This design was run with modified .lib files in place of the original ASAP7 PDK's. Gate delays, capacitances and power were changed (see the excerpt below), so these are not the results of the original ASAP7. The PDK's .lef, .gds and wire RC files are unchanged.

File: config.mk
export PLATFORM = asap7
export DESIGN_NAME = memc_deskew_drain
export DESIGN_NICKNAME = d
export VERILOG_FILES = /design/src/rtl/memc_deskew_drain.sv
export SDC_FILE = /design/constraint.sdc
export NUM_CORES = 1
export LEC_CHECK = 0
export BC_NLDM_LIB_FILES = /design/modified/asap7sc7p5t_AO_RVT_FF_nldm_211120.lib /design/modified/asap7sc7p5t_INVBUF_RVT_FF_nldm_220122.lib /design/modified/asap7sc7p5t_OA_RVT_FF_nldm_211120.lib /design/modified/asap7sc7p5t_SIMPLE_RVT_FF_nldm_211120.lib /design/modified/asap7sc7p5t_SEQ_RVT_FF_nldm_220123.lib
export BUFFER_PORTS_ARGS = -buffer_cell BUFx2_ASAP7_75t_R
export CELL_PAD_IN_SITES_DETAIL_PLACEMENT = 1
export CELL_PAD_IN_SITES_GLOBAL_PLACEMENT = 1
export CORE_MARGIN = 1
export CORE_UTILIZATION = 50
export CORNER = BC
export DETAILED_ROUTE_END_ITERATION = 12
export PLACE_DENSITY = 0.78
export SLEW_MARGIN = 20
export SYNTH_ARGS = -nofsm -noshare
export SYNTH_HDL_FRONTEND = slang
export SYNTH_SLANG_ARGS = --single-unit
File: constraint.sdc
# times in ps, capacitances in fF
create_clock -name clk -period 1037 [get_ports clk]
set_input_delay 51.85 -clock clk [delete_from_list [all_inputs] [get_ports clk]]
set_output_delay 51.85 -clock clk [all_outputs]
set_load 5 [all_outputs]
File: src/rtl/memc_deskew_drain.sv
// rtl/memc_deskew_drain.sv - realigns a skewed systolic result stream into rows and drains them via valid/ready
//
// Ports:
//   clk, rst              clock, asynchronous active-high reset
//   in_valid, Cin         lane 0 qualifier and skewed lanes (lane i at bits [i*BITS_C +: BITS_C])
//   in_ready              room for another row, counting rows still in the deskew chain
//   out_valid, out_ready  handshake for the aligned row at the head of the buffer
//   Cout                  aligned row (zero while out_valid is low)
//   row_idx               position of the row on Cout within its DIM-row matrix
//   done                  one-cycle pulse after the last row of a matrix is popped
//   overflow              sticky: an aligned row was dropped because the buffer was full
module memc_deskew_drain #(
    parameter int BITS_C = 16,
    parameter int DIM    = 8
) (
    input  logic                   clk,
    input  logic                   rst,
    input  logic                   in_valid,
    input  logic [DIM*BITS_C-1:0]  Cin,
    output logic                   in_ready,
    output logic                   out_valid,
    input  logic                   out_ready,
    output logic [DIM*BITS_C-1:0]  Cout,
    output logic [$clog2(DIM)-1:0] row_idx,
    output logic                   done,
    output logic                   overflow
);
    localparam int PW = $clog2(DIM);
    localparam int CW = $clog2(DIM + 1);
    localparam int SW = $clog2(2 * DIM);
    localparam int RW = DIM * BITS_C;

    typedef enum logic [1:0] {IDLE, FILL, DRAIN} state_t;

    logic [RW-1:0]  aligned;
    logic [DIM-2:0] vchain;
    logic           aligned_valid;

    logic [RW-1:0]  mem [DIM];
    logic [PW-1:0]  wr_ptr;
    logic [PW-1:0]  rd_ptr;
    logic [CW-1:0]  count;
    logic [PW-1:0]  drain;
    logic           full;
    logic           pop;
    logic           push_ok;
    logic [SW-1:0]  pending;
    state_t         state;
    state_t         state_next;

    function automatic logic [PW-1:0] inc(input logic [PW-1:0] p);
        return (p == PW'(DIM - 1)) ? '0 : p + PW'(1);
    endfunction

    // Lane i is delayed DIM-1-i cycles so that every lane lines up with the
    // last lane, which passes straight through.
    for (genvar i = 0; i < DIM; i++) begin : g_lane
        localparam int L = DIM - 1 - i;
        if (L == 0) begin : g_pass
            assign aligned[i*BITS_C +: BITS_C] = Cin[i*BITS_C +: BITS_C];
        end else begin : g_chain
            logic [BITS_C-1:0] chain [L];
            always_ff @(posedge clk or posedge rst) begin
                if (rst) begin
                    for (int k = 0; k < L; k++) chain[k] <= '0;
                end else begin
                    chain[0] <= Cin[i*BITS_C +: BITS_C];
                    for (int k = 1; k < L; k++) chain[k] <= chain[k-1];
                end
            end
            assign aligned[i*BITS_C +: BITS_C] = chain[L-1];
        end
    end

    always_ff @(posedge clk or posedge rst) begin
        if (rst) begin
            vchain <= '0;
        end else begin
            vchain[0] <= in_valid;
            for (int k = 1; k < DIM - 1; k++) vchain[k] <= vchain[k-1];
        end
    end

    assign aligned_valid = vchain[DIM-2];

    assign out_valid = (count != '0);
    assign full      = (count == CW'(DIM));
    assign pop       = out_valid & out_ready;
    // A pop in the same cycle frees the head slot, so a full buffer still accepts.
    assign push_ok   = aligned_valid & (~full | pop);

    always_ff @(posedge clk) begin
        if (push_ok) mem[wr_ptr] <= aligned;
    end

    always_ff @(posedge clk or posedge rst) begin
        if (rst) begin
            wr_ptr   <= '0;
            rd_ptr   <= '0;
            count    <= '0;
            drain    <= '0;
            done     <= 1'b0;
            overflow <= 1'b0;
        end else begin
            if (push_ok) wr_ptr <= inc(wr_ptr);
            if (pop) begin
                rd_ptr <= inc(rd_ptr);
                drain  <= inc(drain);
            end
            case ({push_ok, pop})
                2'b10:   count <= count + CW'(1);
                2'b01:   count <= count - CW'(1);
                default: count <= count;
            endcase
            done     <= pop & (drain == PW'(DIM - 1));
            overflow <= overflow | (aligned_valid & full & ~pop);
        end
    end

    assign Cout    = out_valid ? mem[rd_ptr] : '0;
    assign row_idx = drain;

    // Rows already in the deskew chain will land in the buffer regardless of
    // in_ready, so they are reserved here.
    always_comb begin
        pending = SW'(count);
        for (int k = 0; k < DIM - 1; k++) pending = pending + SW'(vchain[k]);
    end

    assign in_ready = (pending < SW'(DIM));

    always_ff @(posedge clk or posedge rst) begin
        if (rst) state <= IDLE;
        else     state <= state_next;
    end

    always_comb begin
        state_next = state;
        case (state)
            IDLE:    if (vchain != '0) state_next = FILL;
            FILL:    if (count != '0) state_next = DRAIN;
            DRAIN:   if (count == '0 && vchain == '0) state_next = IDLE;
            default: state_next = IDLE;
        endcase
    end
endmodule

File: asap7_excerpts/config.mk
# Some lines of asap7/config.mk
# A value set with ?= is a default, which the design's own settings replace.
export DONT_USE_CELLS          = *x1p*_ASAP7* *xp*_ASAP7*
export DONT_USE_CELLS          += SDF* ICG*
export MIN_ROUTING_LAYER       ?= M2
export MIN_CLK_ROUTING_LAYER   ?= M4
export MAX_ROUTING_LAYER       ?= M7
File: asap7_excerpts/tech.lef
# Some lines of asap7/lef/asap7_tech_1x_201209.lef
LAYER M1
  TYPE ROUTING ;
  DIRECTION VERTICAL ;
  PITCH 0.036 ;
  WIDTH 0.018 ;
END M1
LAYER M2
  TYPE ROUTING ;
  DIRECTION HORIZONTAL ;
  WIDTH 0.018 ;
  PITCH 0.045 0.036 ;
END M2
LAYER M3
  TYPE ROUTING ;
  DIRECTION VERTICAL ;
  PITCH 0.036 ;
  WIDTH 0.018 ;
END M3
LAYER M4
  TYPE ROUTING ;
  DIRECTION HORIZONTAL ;
  PITCH 0.048 ;
  WIDTH 0.024 ;
END M4
LAYER M5
  TYPE ROUTING ;
  DIRECTION VERTICAL ;
  PITCH 0.048 ;
  WIDTH 0.024 ;
END M5
LAYER M6
  TYPE ROUTING ;
  DIRECTION HORIZONTAL ;
  PITCH 0.064 ;
  WIDTH 0.032 ;
END M6
LAYER M7
  TYPE ROUTING ;
  DIRECTION VERTICAL ;
  PITCH 0.064 ;
  WIDTH 0.032 ;
  TYPE ROUTING ;
  DIRECTION VERTICAL ;
END M7
# Some lines of asap7/lef/asap7sc7p5t_28_R_1x_220121a.lef
SITE asap7sc7p5t
  CLASS CORE ;
  SIZE 0.054 BY 0.270 ;
END asap7sc7p5t
File: asap7_excerpts/setRC.tcl
# Some lines of asap7/setRC.tcl
# kohm/um and fF/um, for estimates until the routed wires are extracted.
set_layer_rc -layer M2 -resistance 4.62311E-02 -capacitance 1.84542E-01
set_layer_rc -layer M3 -resistance 3.63251E-02 -capacitance 1.53955E-01
set_layer_rc -layer M4 -resistance 2.03083E-02 -capacitance 1.89434E-01
set_layer_rc -layer M5 -resistance 1.93005E-02 -capacitance 1.71593E-01
set_layer_rc -layer M6 -resistance 1.18619E-02 -capacitance 1.76146E-01
set_layer_rc -layer M7 -resistance 1.25311E-02 -capacitance 1.47030E-01
set_wire_rc -signal -resistance 3.23151E-02 -capacitance 1.73323E-01
set_wire_rc -clock -resistance 5.13971E-02 -capacitance 1.44549E-01
File: asap7_excerpts/modified/cells.lib
/* modified .lib: these are not the original PDK's values */
/* Excerpt of the modified library that the flow read. It holds, for a selection of cell families,
   the type with the most total area after synthesis. Some cells of the worst setup path after
   layout are included. Some of that path's arcs have their delay table, with only the index points
   near the path's slews and loads. Of an arc's conditions, only those that set its delay on the
   path are kept. Further tables are examples, with their first few index points only. All files
   have the units and conditions of the first. Everything else is left out. */
/* /design/modified/asap7sc7p5t_AO_RVT_FF_nldm_211120.lib (modified) */
library (asap7sc7p5t_AO_RVT_FF_nldm_211120) {
  delay_model : table_lookup;
  capacitive_load_unit (1,ff);
  leakage_power_unit : "1pW";
  time_unit : "1ps";
  voltage_unit : "1V";
  nom_voltage : 0.77;
  lu_table_template (delay_template_7x7_x1) {
    variable_1 : input_net_transition;
    variable_2 : total_output_net_capacitance;
  }
  power_lut_template (power_template_7x7_x1) {
    variable_1 : input_transition_time;
    variable_2 : total_output_net_capacitance;
  }
  cell (AOI21x1_ASAP7_75t_R) {
    area : 0.11664;
    leakage_power () {
      value : 55.7469;
    }
    pin (Y) {
      direction : output;
      function : "(!A1 * !B) + (!A2 * !B)";
      timing () {
        related_pin : "A1";
        timing_sense : negative_unate;
        timing_type : combinational;
        cell_rise (delay_template_7x7_x1) {
          index_1 ("5, 10");
          index_2 ("0.36, 0.72, 1.44");
          values ( \
            "3.93897, 4.62288, 5.92598", \
            "4.55951, 5.31981, 6.64547" \
          );
        }
      }
      internal_power () {
        related_pin : "B";
        when : "(!A1 * !A2)";
        rise_power (power_template_7x7_x1) {
          index_1 ("5, 10");
          index_2 ("0.36, 0.72, 1.44");
          values ( \
            "0.315056, 0.319695, 0.324515", \
            "0.309754, 0.312327, 0.316867" \
          );
        }
      }
    }
    pin (A1) {
      direction : input;
      capacitance : 1.35137;
      rise_capacitance : 1.33338;
      fall_capacitance : 1.35137;
    }
    pin (A2) {
      direction : input;
      capacitance : 1.18785;
      rise_capacitance : 1.18684;
      fall_capacitance : 1.18785;
    }
    pin (B) {
      direction : input;
      capacitance : 1.35337;
      rise_capacitance : 1.35337;
      fall_capacitance : 1.35065;
    }
  }
}
/* /design/modified/asap7sc7p5t_INVBUF_RVT_FF_nldm_220122.lib (modified) */
library (asap7sc7p5t_INVBUF_RVT_FF_nldm_211120) {
  lu_table_template (delay_template_7x7_x1) {
    variable_1 : input_net_transition;
    variable_2 : total_output_net_capacitance;
  }
  cell (BUFx2_ASAP7_75t_R) {
    area : 0.0729;
    leakage_power () {
      value : 62.6246;
    }
    pin (Y) {
      direction : output;
      function : "A";
      timing () {
        related_pin : "A";
        timing_sense : positive_unate;
        timing_type : combinational;
        cell_fall (delay_template_7x7_x1) {
          index_1 ("10, 20, 40");
          index_2 ("2.88, 5.76, 11.52");
          values ( \
            "13.9685, 17.0354, 22.6567", \
            "16.5073, 19.5763, 25.1635", \
            "20.4633, 23.6369, 29.2975" \
          );
        }
      }
    }
    pin (A) {
      direction : input;
      capacitance : 0.646287;
      rise_capacitance : 0.646287;
      fall_capacitance : 0.645911;
    }
  }
  cell (INVx1_ASAP7_75t_R) {
    area : 0.04374;
    leakage_power () {
      value : 14.3511;
    }
    pin (Y) {
      direction : output;
      function : "!A";
    }
    pin (A) {
      direction : input;
      capacitance : 0.64953;
      rise_capacitance : 0.649494;
      fall_capacitance : 0.64953;
    }
  }
  cell (INVx3_ASAP7_75t_R) {
    area : 0.0729;
    pin (Y) {
      direction : output;
      function : "!A";
      timing () {
        related_pin : "A";
        timing_sense : negative_unate;
        timing_type : combinational;
        cell_fall (delay_template_7x7_x1) {
          index_1 ("20, 40");
          index_2 ("46.08, 92.16");
          values ( \
            "42.1158, 76.6849", \
            "48.2564, 83.0331" \
          );
        }
      }
    }
    pin (A) {
      direction : input;
      capacitance : 1.86148;
      rise_capacitance : 1.86074;
      fall_capacitance : 1.86148;
    }
  }
}
/* /design/modified/asap7sc7p5t_OA_RVT_FF_nldm_211120.lib (modified) */
library (asap7sc7p5t_OA_RVT_FF_nldm_211120) {
  lu_table_template (delay_template_7x7_x1) {
    variable_1 : input_net_transition;
    variable_2 : total_output_net_capacitance;
  }
  cell (OA211x2_ASAP7_75t_R) {
    area : 0.11664;
    leakage_power () {
      value : 58.2311;
    }
    pin (Y) {
      direction : output;
      function : "(A1 * B * C) + (A2 * B * C)";
      timing () {
        related_pin : "B";
        timing_sense : positive_unate;
        timing_type : combinational;
        when : "(A1 * A2 * C)";
        cell_fall (delay_template_7x7_x1) {
          index_1 ("80, 160, 320");
          index_2 ("1.44, 2.88");
          values ( \
            "48.6831, 51.7503", \
            "65.2794, 68.6959", \
            "90.0987, 93.9446" \
          );
        }
      }
    }
    pin (A1) {
      direction : input;
      capacitance : 0.741397;
      rise_capacitance : 0.735195;
      fall_capacitance : 0.741397;
    }
    pin (A2) {
      direction : input;
      capacitance : 0.781474;
      rise_capacitance : 0.780992;
      fall_capacitance : 0.781474;
    }
    pin (B) {
      direction : input;
      capacitance : 0.598713;
      rise_capacitance : 0.598713;
      fall_capacitance : 0.589499;
    }
    pin (C) {
      direction : input;
      capacitance : 0.612748;
      rise_capacitance : 0.612748;
      fall_capacitance : 0.601625;
    }
  }
}
/* /design/modified/asap7sc7p5t_SIMPLE_RVT_FF_nldm_211120.lib (modified) */
library (asap7sc7p5t_SIMPLE_RVT_FF_nldm_250407) {
  lu_table_template (delay_template_7x7) {
    variable_1 : input_net_transition;
    variable_2 : total_output_net_capacitance;
  }
  power_lut_template (power_template_7x7) {
    variable_1 : input_transition_time;
    variable_2 : total_output_net_capacitance;
  }
  cell (AND2x2_ASAP7_75t_R) {
    area : 0.08748;
    cell_leakage_power : 45.6947;
    leakage_power () {
      value : 45.6947;
    }
    pin (Y) {
      direction : output;
      function : "(A * B)";
    }
    pin (A) {
      direction : input;
      capacitance : 0.627735;
      rise_capacitance : 0.627735;
      fall_capacitance : 0.615202;
    }
    pin (B) {
      direction : input;
      capacitance : 0.640482;
      rise_capacitance : 0.639514;
      fall_capacitance : 0.640482;
    }
  }
  cell (AND3x1_ASAP7_75t_R) {
    area : 0.08748;
    pin (Y) {
      direction : output;
      function : "(A * B * C)";
      timing () {
        related_pin : "B";
        timing_sense : positive_unate;
        timing_type : combinational;
        cell_fall (delay_template_7x7) {
          index_1 ("5, 10");
          index_2 ("0.72, 1.44");
          values ( \
            "10.3031, 12.1303", \
            "11.87, 13.7014" \
          );
        }
      }
    }
    pin (A) {
      direction : input;
      capacitance : 0.725187;
      rise_capacitance : 0.724188;
      fall_capacitance : 0.725187;
    }
    pin (B) {
      direction : input;
      capacitance : 0.679816;
      rise_capacitance : 0.679816;
      fall_capacitance : 0.667416;
    }
    pin (C) {
      direction : input;
      capacitance : 0.716413;
      rise_capacitance : 0.716413;
      fall_capacitance : 0.703161;
    }
  }
  cell (FAx1_ASAP7_75t_R) {
    area : 0.20412;
    cell_leakage_power : 97.4381;
    leakage_power () {
      value : 97.4381;
    }
    pin (CON) {
      direction : output;
      function : "(!A * !B) + (!A * !CI) + (!B * !CI)";
      timing () {
        related_pin : "A";
        timing_sense : negative_unate;
        timing_type : combinational;
        cell_rise (delay_template_7x7) {
          index_1 ("5, 10, 20");
          index_2 ("0.72, 1.44");
          values ( \
            "8.42766, 10.6956", \
            "9.24024, 11.5158", \
            "10.7267, 13.0021" \
          );
        }
      }
    }
    pin (SN) {
      direction : output;
      function : "(A * B * !CI) + (A * !B * CI) + (!A * B * CI) + (!A * !B * !CI)";
    }
    pin (A) {
      direction : input;
      capacitance : 2.81973;
      rise_capacitance : 2.81973;
      fall_capacitance : 2.81713;
    }
    pin (B) {
      direction : input;
      capacitance : 3.09393;
      rise_capacitance : 3.08942;
      fall_capacitance : 3.09393;
    }
    pin (CI) {
      direction : input;
      capacitance : 2.27878;
      rise_capacitance : 2.27568;
      fall_capacitance : 2.27878;
    }
  }
  cell (NAND2x1_ASAP7_75t_R) {
    area : 0.08748;
    cell_leakage_power : 37.9719;
    leakage_power () {
      value : 37.9719;
    }
    pin (Y) {
      direction : output;
      function : "(!A) + (!B)";
      timing () {
        related_pin : "A";
        timing_sense : negative_unate;
        timing_type : combinational;
        cell_rise (delay_template_7x7) {
          index_1 ("5, 10, 20");
          index_2 ("0.72, 1.44, 2.88");
          values ( \
            "4.88561, 6.14704, 8.59906", \
            "5.91821, 7.18717, 9.65588", \
            "7.74541, 9.25527, 11.8213" \
          );
        }
      }
      internal_power () {
        related_pin : "B";
        rise_power (power_template_7x7) {
          index_1 ("5, 10");
          index_2 ("0.72, 1.44, 2.88");
          values ( \
            "0.411797, 0.450228, 0.48539", \
            "0.375583, 0.408926, 0.447707" \
          );
        }
      }
    }
    pin (A) {
      direction : input;
      capacitance : 1.45662;
      rise_capacitance : 1.45662;
      fall_capacitance : 1.41117;
    }
    pin (B) {
      direction : input;
      capacitance : 1.45874;
      rise_capacitance : 1.45657;
      fall_capacitance : 1.45874;
    }
  }
  cell (NOR2x1_ASAP7_75t_R) {
    area : 0.08748;
    cell_leakage_power : 26.6063;
    leakage_power () {
      value : 26.6063;
    }
    pin (Y) {
      direction : output;
      function : "(!A * !B)";
      timing () {
        related_pin : "A";
        timing_sense : negative_unate;
        timing_type : combinational;
        cell_rise (delay_template_7x7) {
          index_1 ("5, 10, 20");
          index_2 ("0.72, 1.44");
          values ( \
            "5.62883, 7.19599", \
            "6.63989, 8.25707", \
            "7.94246, 9.87059" \
          );
        }
      }
    }
    pin (A) {
      direction : input;
      capacitance : 1.30733;
      rise_capacitance : 1.2633;
      fall_capacitance : 1.30733;
    }
    pin (B) {
      direction : input;
      capacitance : 1.32503;
      rise_capacitance : 1.32503;
      fall_capacitance : 1.32268;
    }
  }
  cell (OR3x1_ASAP7_75t_R) {
    area : 0.08748;
    cell_leakage_power : 42.956;
    leakage_power () {
      value : 42.956;
    }
    pin (Y) {
      direction : output;
      function : "(A) + (B) + (C)";
      timing () {
        related_pin : "B";
        timing_sense : positive_unate;
        timing_type : combinational;
        cell_fall (delay_template_7x7) {
          index_1 ("10, 20");
          index_2 ("0.72, 1.44, 2.88");
          values ( \
            "11.9621, 13.4712, 15.9806", \
            "13.2601, 14.768, 17.2827" \
          );
        }
      }
    }
    pin (A) {
      direction : input;
      capacitance : 0.882488;
      rise_capacitance : 0.882488;
      fall_capacitance : 0.88083;
    }
    pin (B) {
      direction : input;
      capacitance : 0.827802;
      rise_capacitance : 0.811971;
      fall_capacitance : 0.827802;
    }
    pin (C) {
      direction : input;
      capacitance : 0.872462;
      rise_capacitance : 0.85477;
      fall_capacitance : 0.872462;
    }
  }
  cell (TIEHIx1_ASAP7_75t_R) {
    area : 0.04374;
    cell_leakage_power : 0.588095;
    leakage_power () {
      value : 0.588095;
    }
    pin (H) {
      direction : output;
      function : "1";
    }
  }
  cell (XNOR2x2_ASAP7_75t_R) {
    area : 0.16038;
    cell_leakage_power : 100.337;
    leakage_power () {
      value : 100.337;
    }
    pin (Y) {
      direction : output;
      function : "(A * B) + (!A * !B)";
      timing () {
        related_pin : "A";
        timing_sense : non_unate;
        timing_type : combinational;
        cell_rise (delay_template_7x7) {
          index_1 ("5, 10, 20");
          index_2 ("1.44, 2.88");
          values ( \
            "19.2838, 21.3925", \
            "20.3584, 22.4721", \
            "22.239, 24.35" \
          );
        }
      }
    }
    pin (A) {
      direction : input;
      capacitance : 0.963194;
      rise_capacitance : 0.957489;
      fall_capacitance : 0.963194;
    }
    pin (B) {
      direction : input;
      capacitance : 0.902763;
      rise_capacitance : 0.902763;
      fall_capacitance : 0.817213;
    }
  }
}
/* /design/modified/asap7sc7p5t_SEQ_RVT_FF_nldm_220123.lib (modified) */
library (asap7sc7p5t_SEQ_RVT_FF_nldm_220123) {
  lu_table_template (delay_template_7x7) {
    variable_1 : input_net_transition;
    variable_2 : total_output_net_capacitance;
  }
  power_lut_template (passive_power_template_7x1) {
    variable_1 : input_transition_time;
  }
  cell (DFFASRHQNx1_ASAP7_75t_R) {
    area : 0.37908;
    pin (QN) {
      direction : output;
      function : "IQN";
      timing () {
        related_pin : "CLK";
        timing_sense : non_unate;
        timing_type : rising_edge;
        cell_rise (delay_template_7x7) {
          index_1 ("10, 20");
          index_2 ("5.76, 11.52, 23.04");
          values ( \
            "40.2566, 51.8066, 73.3089", \
            "42.1541, 53.6997, 75.2024" \
          );
        }
      }
    }
    pin (CLK) {
      direction : input;
      capacitance : 0.518247;
      rise_capacitance : 0.518247;
      fall_capacitance : 0.518047;
    }
    pin (D) {
      direction : input;
      capacitance : 0.642132;
      rise_capacitance : 0.642132;
      fall_capacitance : 0.639126;
    }
    pin (RESETN) {
      direction : input;
      capacitance : 0.826996;
      rise_capacitance : 0.826996;
      fall_capacitance : 0.824312;
    }
    pin (SETN) {
      direction : input;
      capacitance : 1.19939;
      rise_capacitance : 1.19697;
      fall_capacitance : 1.19939;
    }
    ff (IQN,IQNN) {
      clear : "!SETN";
      clocked_on : "CLK";
      next_state : "!D";
      preset : "!RESETN";
    }
  }
  cell (DFFHQNx1_ASAP7_75t_R) {
    area : 0.2916;
    leakage_power () {
      value : 72.335;
    }
    pin (QN) {
      direction : output;
      function : "IQN";
    }
    pin (CLK) {
      direction : input;
      capacitance : 0.53767;
      rise_capacitance : 0.532972;
      fall_capacitance : 0.53767;
      internal_power () {
        when : "(!D * !QN)";
        fall_power (passive_power_template_7x1) {
          index_1 ("5, 10");
          values ( \
            "0.802932, 0.796451" \
          );
        }
      }
    }
    pin (D) {
      direction : input;
      capacitance : 0.639991;
      rise_capacitance : 0.639991;
      fall_capacitance : 0.637834;
    }
    ff (IQN,IQNN) {
      clocked_on : "CLK";
      next_state : "!D";
    }
  }
}
# results with the modified .lib
* Word-level counts from Yosys, hierarchy flattened
Memories as Yosys holds them, arrays and structs flattened. Cells that the tools add are included.
Cells by class: eq/ne operators 6, reductions and logical operators 2, bitwise operators 9, muxes and demuxes 7, order comparisons 1, add/subtract/negate cells 12
Operators with widths (number):
- $mux 128 | 1
- $add 4x1->4 | 7
- $add 3x1->3 const B | 3
- $eq 3x3->1 const B | 3
- $mux 3 | 3
- $pmux 4 s2 | 1
- $and 1x1->1 | 5
- $add 4x1->4 const B | 1
- $eq 4x4->1 const B | 1
- $lt 4x4->1 const B | 1
- $reduce_bool 4->1 | 1
- $sub 4x1->4 const B | 1
- $eq 2x1->1 const B | 1
- $eq 2x2->1 const B | 1
- $mux 1 | 2
- $not 1->1 | 2
- $or 1x1->1 | 2
- $reduce_bool 2->1 | 1
Word-level totals: memories kept 1, input bits 132, RAM bits 1024, output and inout port bits 135, flip-flop bits (word level) 470
Memory list:
- mem | words 8, width 128, rd ports 1, clocked after memory_dff 0, wr ports 1, line 39 | logic [RW-1:0] mem [DIM];

* Longest topological paths before layout
depth in word-level cells 8, gate-level depth with buffers 9, mapped depth without buffers 9

* Worst setup path before layout
Ideal clock, no wire load.
path type register -> output, start point reg vchain[1], end point out in_ready, cell stages (with the launch flop) 9, buffers on the path 0, path slack 800.0 ps, data arrival time 185.2 ps, cells stage by stage DFFASRHQNx1 > FAx1 > FAx1 > FAx1 > AND2x2 > AO21x1 > AO21x1 > AO22x1 > XNOR2x2
On the way: cells in the longest elaborated chain, start to end 7
RTL lines:
- from (decl) | line 36 | logic [DIM-2:0] vchain;
- from (signal assigned) | line 77 | vchain <= '0;
- $add 4x1->4 (6 in series) | line 127 | for (int k = 0; k < DIM - 1; k++) pending = pending + SW'(vchain[k]);
- $lt 4x4->1 | line 130 | assign in_ready = (pending < SW'(DIM));
- to (decl) | line 20 | output logic in_ready,
No other way between the ends.

* Worst setup path in the final report
start point reg rd_ptr[1], end point out Cout[88]
On the way: cells in the longest elaborated chain, start to end 2
RTL lines:
- from (decl) | line 41 | logic [PW-1:0] rd_ptr;
- from (signal assigned) | line 107 | rd_ptr <= inc(rd_ptr);
- $mem_v2 8x128
- $mux 128 | line 120 | assign Cout = out_valid ? mem[rd_ptr] : '0;
- to (decl) | line 23 | output logic [DIM*BITS_C-1:0] Cout,
No other way between the ends.

* Use of the excerpt's cells after synthesis
Instances and area:
- DFFHQNx1 | number 1024, area of all instances 298.598 µm²
- DFFASRHQNx1 | number 470, area of all instances 178.168 µm²
- NAND2x1 | number 836, area of all instances 73.133 µm²
- AOI21x1 | number 560, area of all instances 65.318 µm²
- OA211x2 | number 512, area of all instances 59.720 µm²
- INVx1 | number 877, area of all instances 38.360 µm²
- BUFx2 | number 486, area of all instances 35.429 µm²
- AND2x2 | number 388, area of all instances 33.942 µm²
- AND3x1 | number 360, area of all instances 31.493 µm²
- OR3x1 | number 246, area of all instances 21.520 µm²
- NOR2x1 | number 84, area of all instances 7.348 µm²
- XNOR2x2 | number 12, area of all instances 1.925 µm²
- FAx1 | number 5, area of all instances 1.021 µm²
- TIEHIx1 | number 1, area of all instances 0.044 µm²
- other types (17) | number 612, area of all instances 65.960 µm²
- total | number 6473, area of all instances 911.979 µm²

* Cell delays on the worst setup path of the routed design
With extracted wires. A load is pins plus wire; the timer also models wire resistance, so a delay can differ from the table's value at that load.
Start of the path: path type register -> output, clock arrival at the launching flip-flop 67.3 ps
Arc by arc:
- DFFASRHQNx1 | timing arc CLK->QN, transitions rise->rise, wire delay to the input 0.0 ps, input transition 12.5 ps, output load 7.45 fF, arc delay 43.5 ps, output arrival 110.8 ps
- INVx3 | timing arc A->Y, transitions rise->fall, wire delay to the input 1.5 ps, input transition 39.4 ps, output load 78.39 fF, arc delay 47.5 ps, output arrival 159.8 ps
- BUFx3 | timing arc A->Y, transitions fall->fall, wire delay to the input 62.4 ps, input transition 233.6 ps, output load 62.72 fF, arc delay 58.6 ps, output arrival 280.8 ps
- OA211x2 | timing arc B->Y, transitions fall->fall, wire delay to the input 46.1 ps, input transition 166.9 ps, output load 0.95 fF, arc delay 65.2 ps, output arrival 392.0 ps
- OR3x1 | timing arc B->Y, transitions fall->fall, wire delay to the input 0.1 ps, input transition 15.8 ps, output load 1.38 fF, arc delay 14.0 ps, output arrival 406.1 ps
- AND3x1 | timing arc B->Y, transitions fall->fall, wire delay to the input 0.2 ps, input transition 8.3 ps, output load 1.24 fF, arc delay 12.6 ps, output arrival 418.9 ps
- BUFx2 | timing arc A->Y, transitions fall->fall, wire delay to the input 0.2 ps, input transition 11.3 ps, output load 5.24 fF, arc delay 16.5 ps, output arrival 435.7 ps
End of the path: data arrival time 436.2 ps, required time 985.2 ps, path slack 549.0 ps

# results with the modified .lib
==> metrics.csv <==
metric,value,unit
stdcell_area,1000,um2
stdcell_count,7718,
rsz0062_at_grt,no,
drt-total-wl,20800,um
worstPathCellList,INVx3 -> BUFx3 -> OA211x2 -> OR3x1 -> AND3x1 -> BUFx2,
final_nets,7401,
yosysWarnings,1,
power_density,11500,nW/um2
numCtsBuffers,73,
dr.pass1.iters,4,
yosys.area.top_type,DFFHQNx1,
dp_cells,7085,
grt_pass1_wl,31600,um
cts_sinks,1494,
cts.repair.resized,0,
ir_drop,6.11,mV
max_cap_violations,0,
initial_core_util,50.4,%
rows,157,
finalCoreUtilization,55.4,%
slew_headroom,3.62,%
grt_pass1_vias,56200,
globalplace.congestion,0.535,
hp-start,g_lane[2].g_chain.chain[32],
die_area,2000,um2
wl_m2,7840,um
hold-path-endpoint,g_lane[2].g_chain.chain[16],
worstMarginPinSlew,308,ps
r2r_cells,6,
p_total,11.5,mW
post-cts-setup-buffer-count,0,
multi_input_area,348,um2
clock_skew,11.6,ps
timing.rr.end,mem[1][53],
dr_wl_m4,1760,um
tns,0,ps
ys_ff_latch,1494,
die_y,44.7,um
ys_top_cells_by_area,"DFFHQNx1 (33%), DFFASRHQNx1 (20%), NAND2x1 (8.0%), AOI21x1 (7.2%), OA211x2 (6.5%)",
crit_required,985,ps
rrSetupSlack,557,ps
cp.arrival,436,ps
track_usage,12.3,%
cts_root_buf,BUFx16f,
io_buffers,266,
wl_per_cell,2.69,um
ios,267,
p_leak,313,nW
core-area,1810,um2
most-common-layout-cells,"DFFHQNx1 (1024), INVx1 (873), NAND2x1 (834), BUFx2 (761), AOI21x1 (560)",
r2r_start,count[2],
diodes,0,
wl_m3,10800,um
clkTransAtPathRegs,13,ps
cts_tree,done,
hpwl,10900,um
clockBufferDepth,3,
dpl-instance-area,922,um2
worst_hold_path_type,reg -> reg,
whs_path_depth,1,
die_width,44.7,um
synth-async-reset-ratio,31.5,%
fin_ws,549,ps
ys.flop_type,DFFHQNx1,
slowest_delay,65,ps
clkLatencyLatePin,74,ps
final-hold-violation-count,0,
yosys.cell_types.count,31,
area_growth,9.82,%
maxSlewViolCount,0,
synth_top_area_share,32.7,%
viasPerCell,7.68,
drc,0,
dr_total_vias,59300,
grt_remaining_overflow,0,
crit_path_start_kind,register,
holdWs,13.8,ps
crit_type,reg -> out,
grt_max_degree,116,
htreeDepth,3,
setup_violations,0,
syn-cell-area,912,um2
worstPathMaxFanout,78,
drive_gt1_share,30.5,%
antenna_left,0,
min_period_over_period,47.1,%
synth_cells,6473,
critPathSlowestCell,OA211x2,
maxUsedRoutingLayer,M5,
seq_area_frac_synth,52.3,%
status,finished clean,
endpoint_kind,output pin,
cts_hold_buf,485,
fmax,2050,MHz
layout_commonest_cell,DFFHQNx1,
regArea,477,um2
dr.first_iter.drc_count,1315,
synth.avg_cell_area,0.141,um2
place_ws,579,ps
min_period,488,ps
num-fill-cells,12000,
layout make-up:
| class | count | share of cell area [%] |
|---|---|---|
| sequential | 1494 | 47.6 |
| multi-input combinational | 3525 | 34.7 |
| timing repair buffer | 823 | 6.58 |
| inverter | 877 | 3.84 |
| clock buffer | 109 | 3.74 |
| tie | 470 | 2.05 |
| tap | 393 | 1.14 |
| clock inverter | 27 | 0.330 |
synth_stat cells (4+ instances only):
| master | number |
|---|---|
| OR2x2 | 4 |
| AND3x1 | 360 |
| AND2x2 | 388 |
| AO21x1 | 166 |
| AOI211x1 | 4 |
| BUFx4f | 4 |
| OA21x2 | 338 |
| BUFx2 | 486 |
| BUFx6f | 21 |
| NAND2x1 | 836 |
| AOI21x1 | 560 |
| DFFHQNx1 | 1024 |
| OR3x1 | 246 |
| XNOR2x2 | 12 |
| NOR2x1 | 84 |
| FAx1 | 5 |
| BUFx3 | 34 |
| INVx1 | 877 |
| BUFx12f | 31 |
| DFFASRHQNx1 | 470 |
| OA211x2 | 512 |
worst max path at each step:
stage / startpoint / end / slack [ps]
floorplan: rst / aligned[0] / 57
global placement: out_ready / mem[5][61] / 585
detailed placement: out_ready / mem[5][63] / 579
CTS: count[2] / Cout[60] / 563
global route: rd_ptr[1] / Cout[88] / 541
finish: rd_ptr[1] / Cout[88] / 549
flip-flops by register name, summed over array words and instances, names as in the netlist, 3 cells and up:
| register | cells |
|---|---|
| g_lane.g_chain.chain | 352 |
| mem | 1024 |
| rd_ptr | 3 |
| wr_ptr | 3 |
| row_idx | 3 |
| count | 4 |
| aligned | 96 |
| vchain | 7 |
metal layers:
| metal | vias to the layer above | global-route usage, % |
|---|---|---|
| M3 | 2959 | 26.9 |
| M5 | 0 | 1.70 |
| M1 | 21800 | - |
| M6 | 0 | 0 |
| M7 | - | 0 |
| M2 | 34100 | 29.0 |
| M4 | 327 | 2.25 |
critical path, delay by kind of cell, from the launching register on:
family                 cells  cell delay [ps]
AO/OA/AOI/OAI              1               65
buffers and inverters      3              123
flip-flops                 1               43
AND/OR/NAND/NOR            2               27
power breakdown:
part	switching, mW	internal [mW]
logic	2.63	2.38
clock network	0.814	1.35
registers	0.579	3.78
cell families after synthesis:
family,share of synthesized area [%]
other,0.00480
AOI/OAI and AO/OA,19.2
adders and majority gates,0.126
and+or+nand+nor,18.5
buffers and inverters,9.70
xor gates and xnor gates,0.229
DFF,52.3
(Power assumes the default switching activity.)
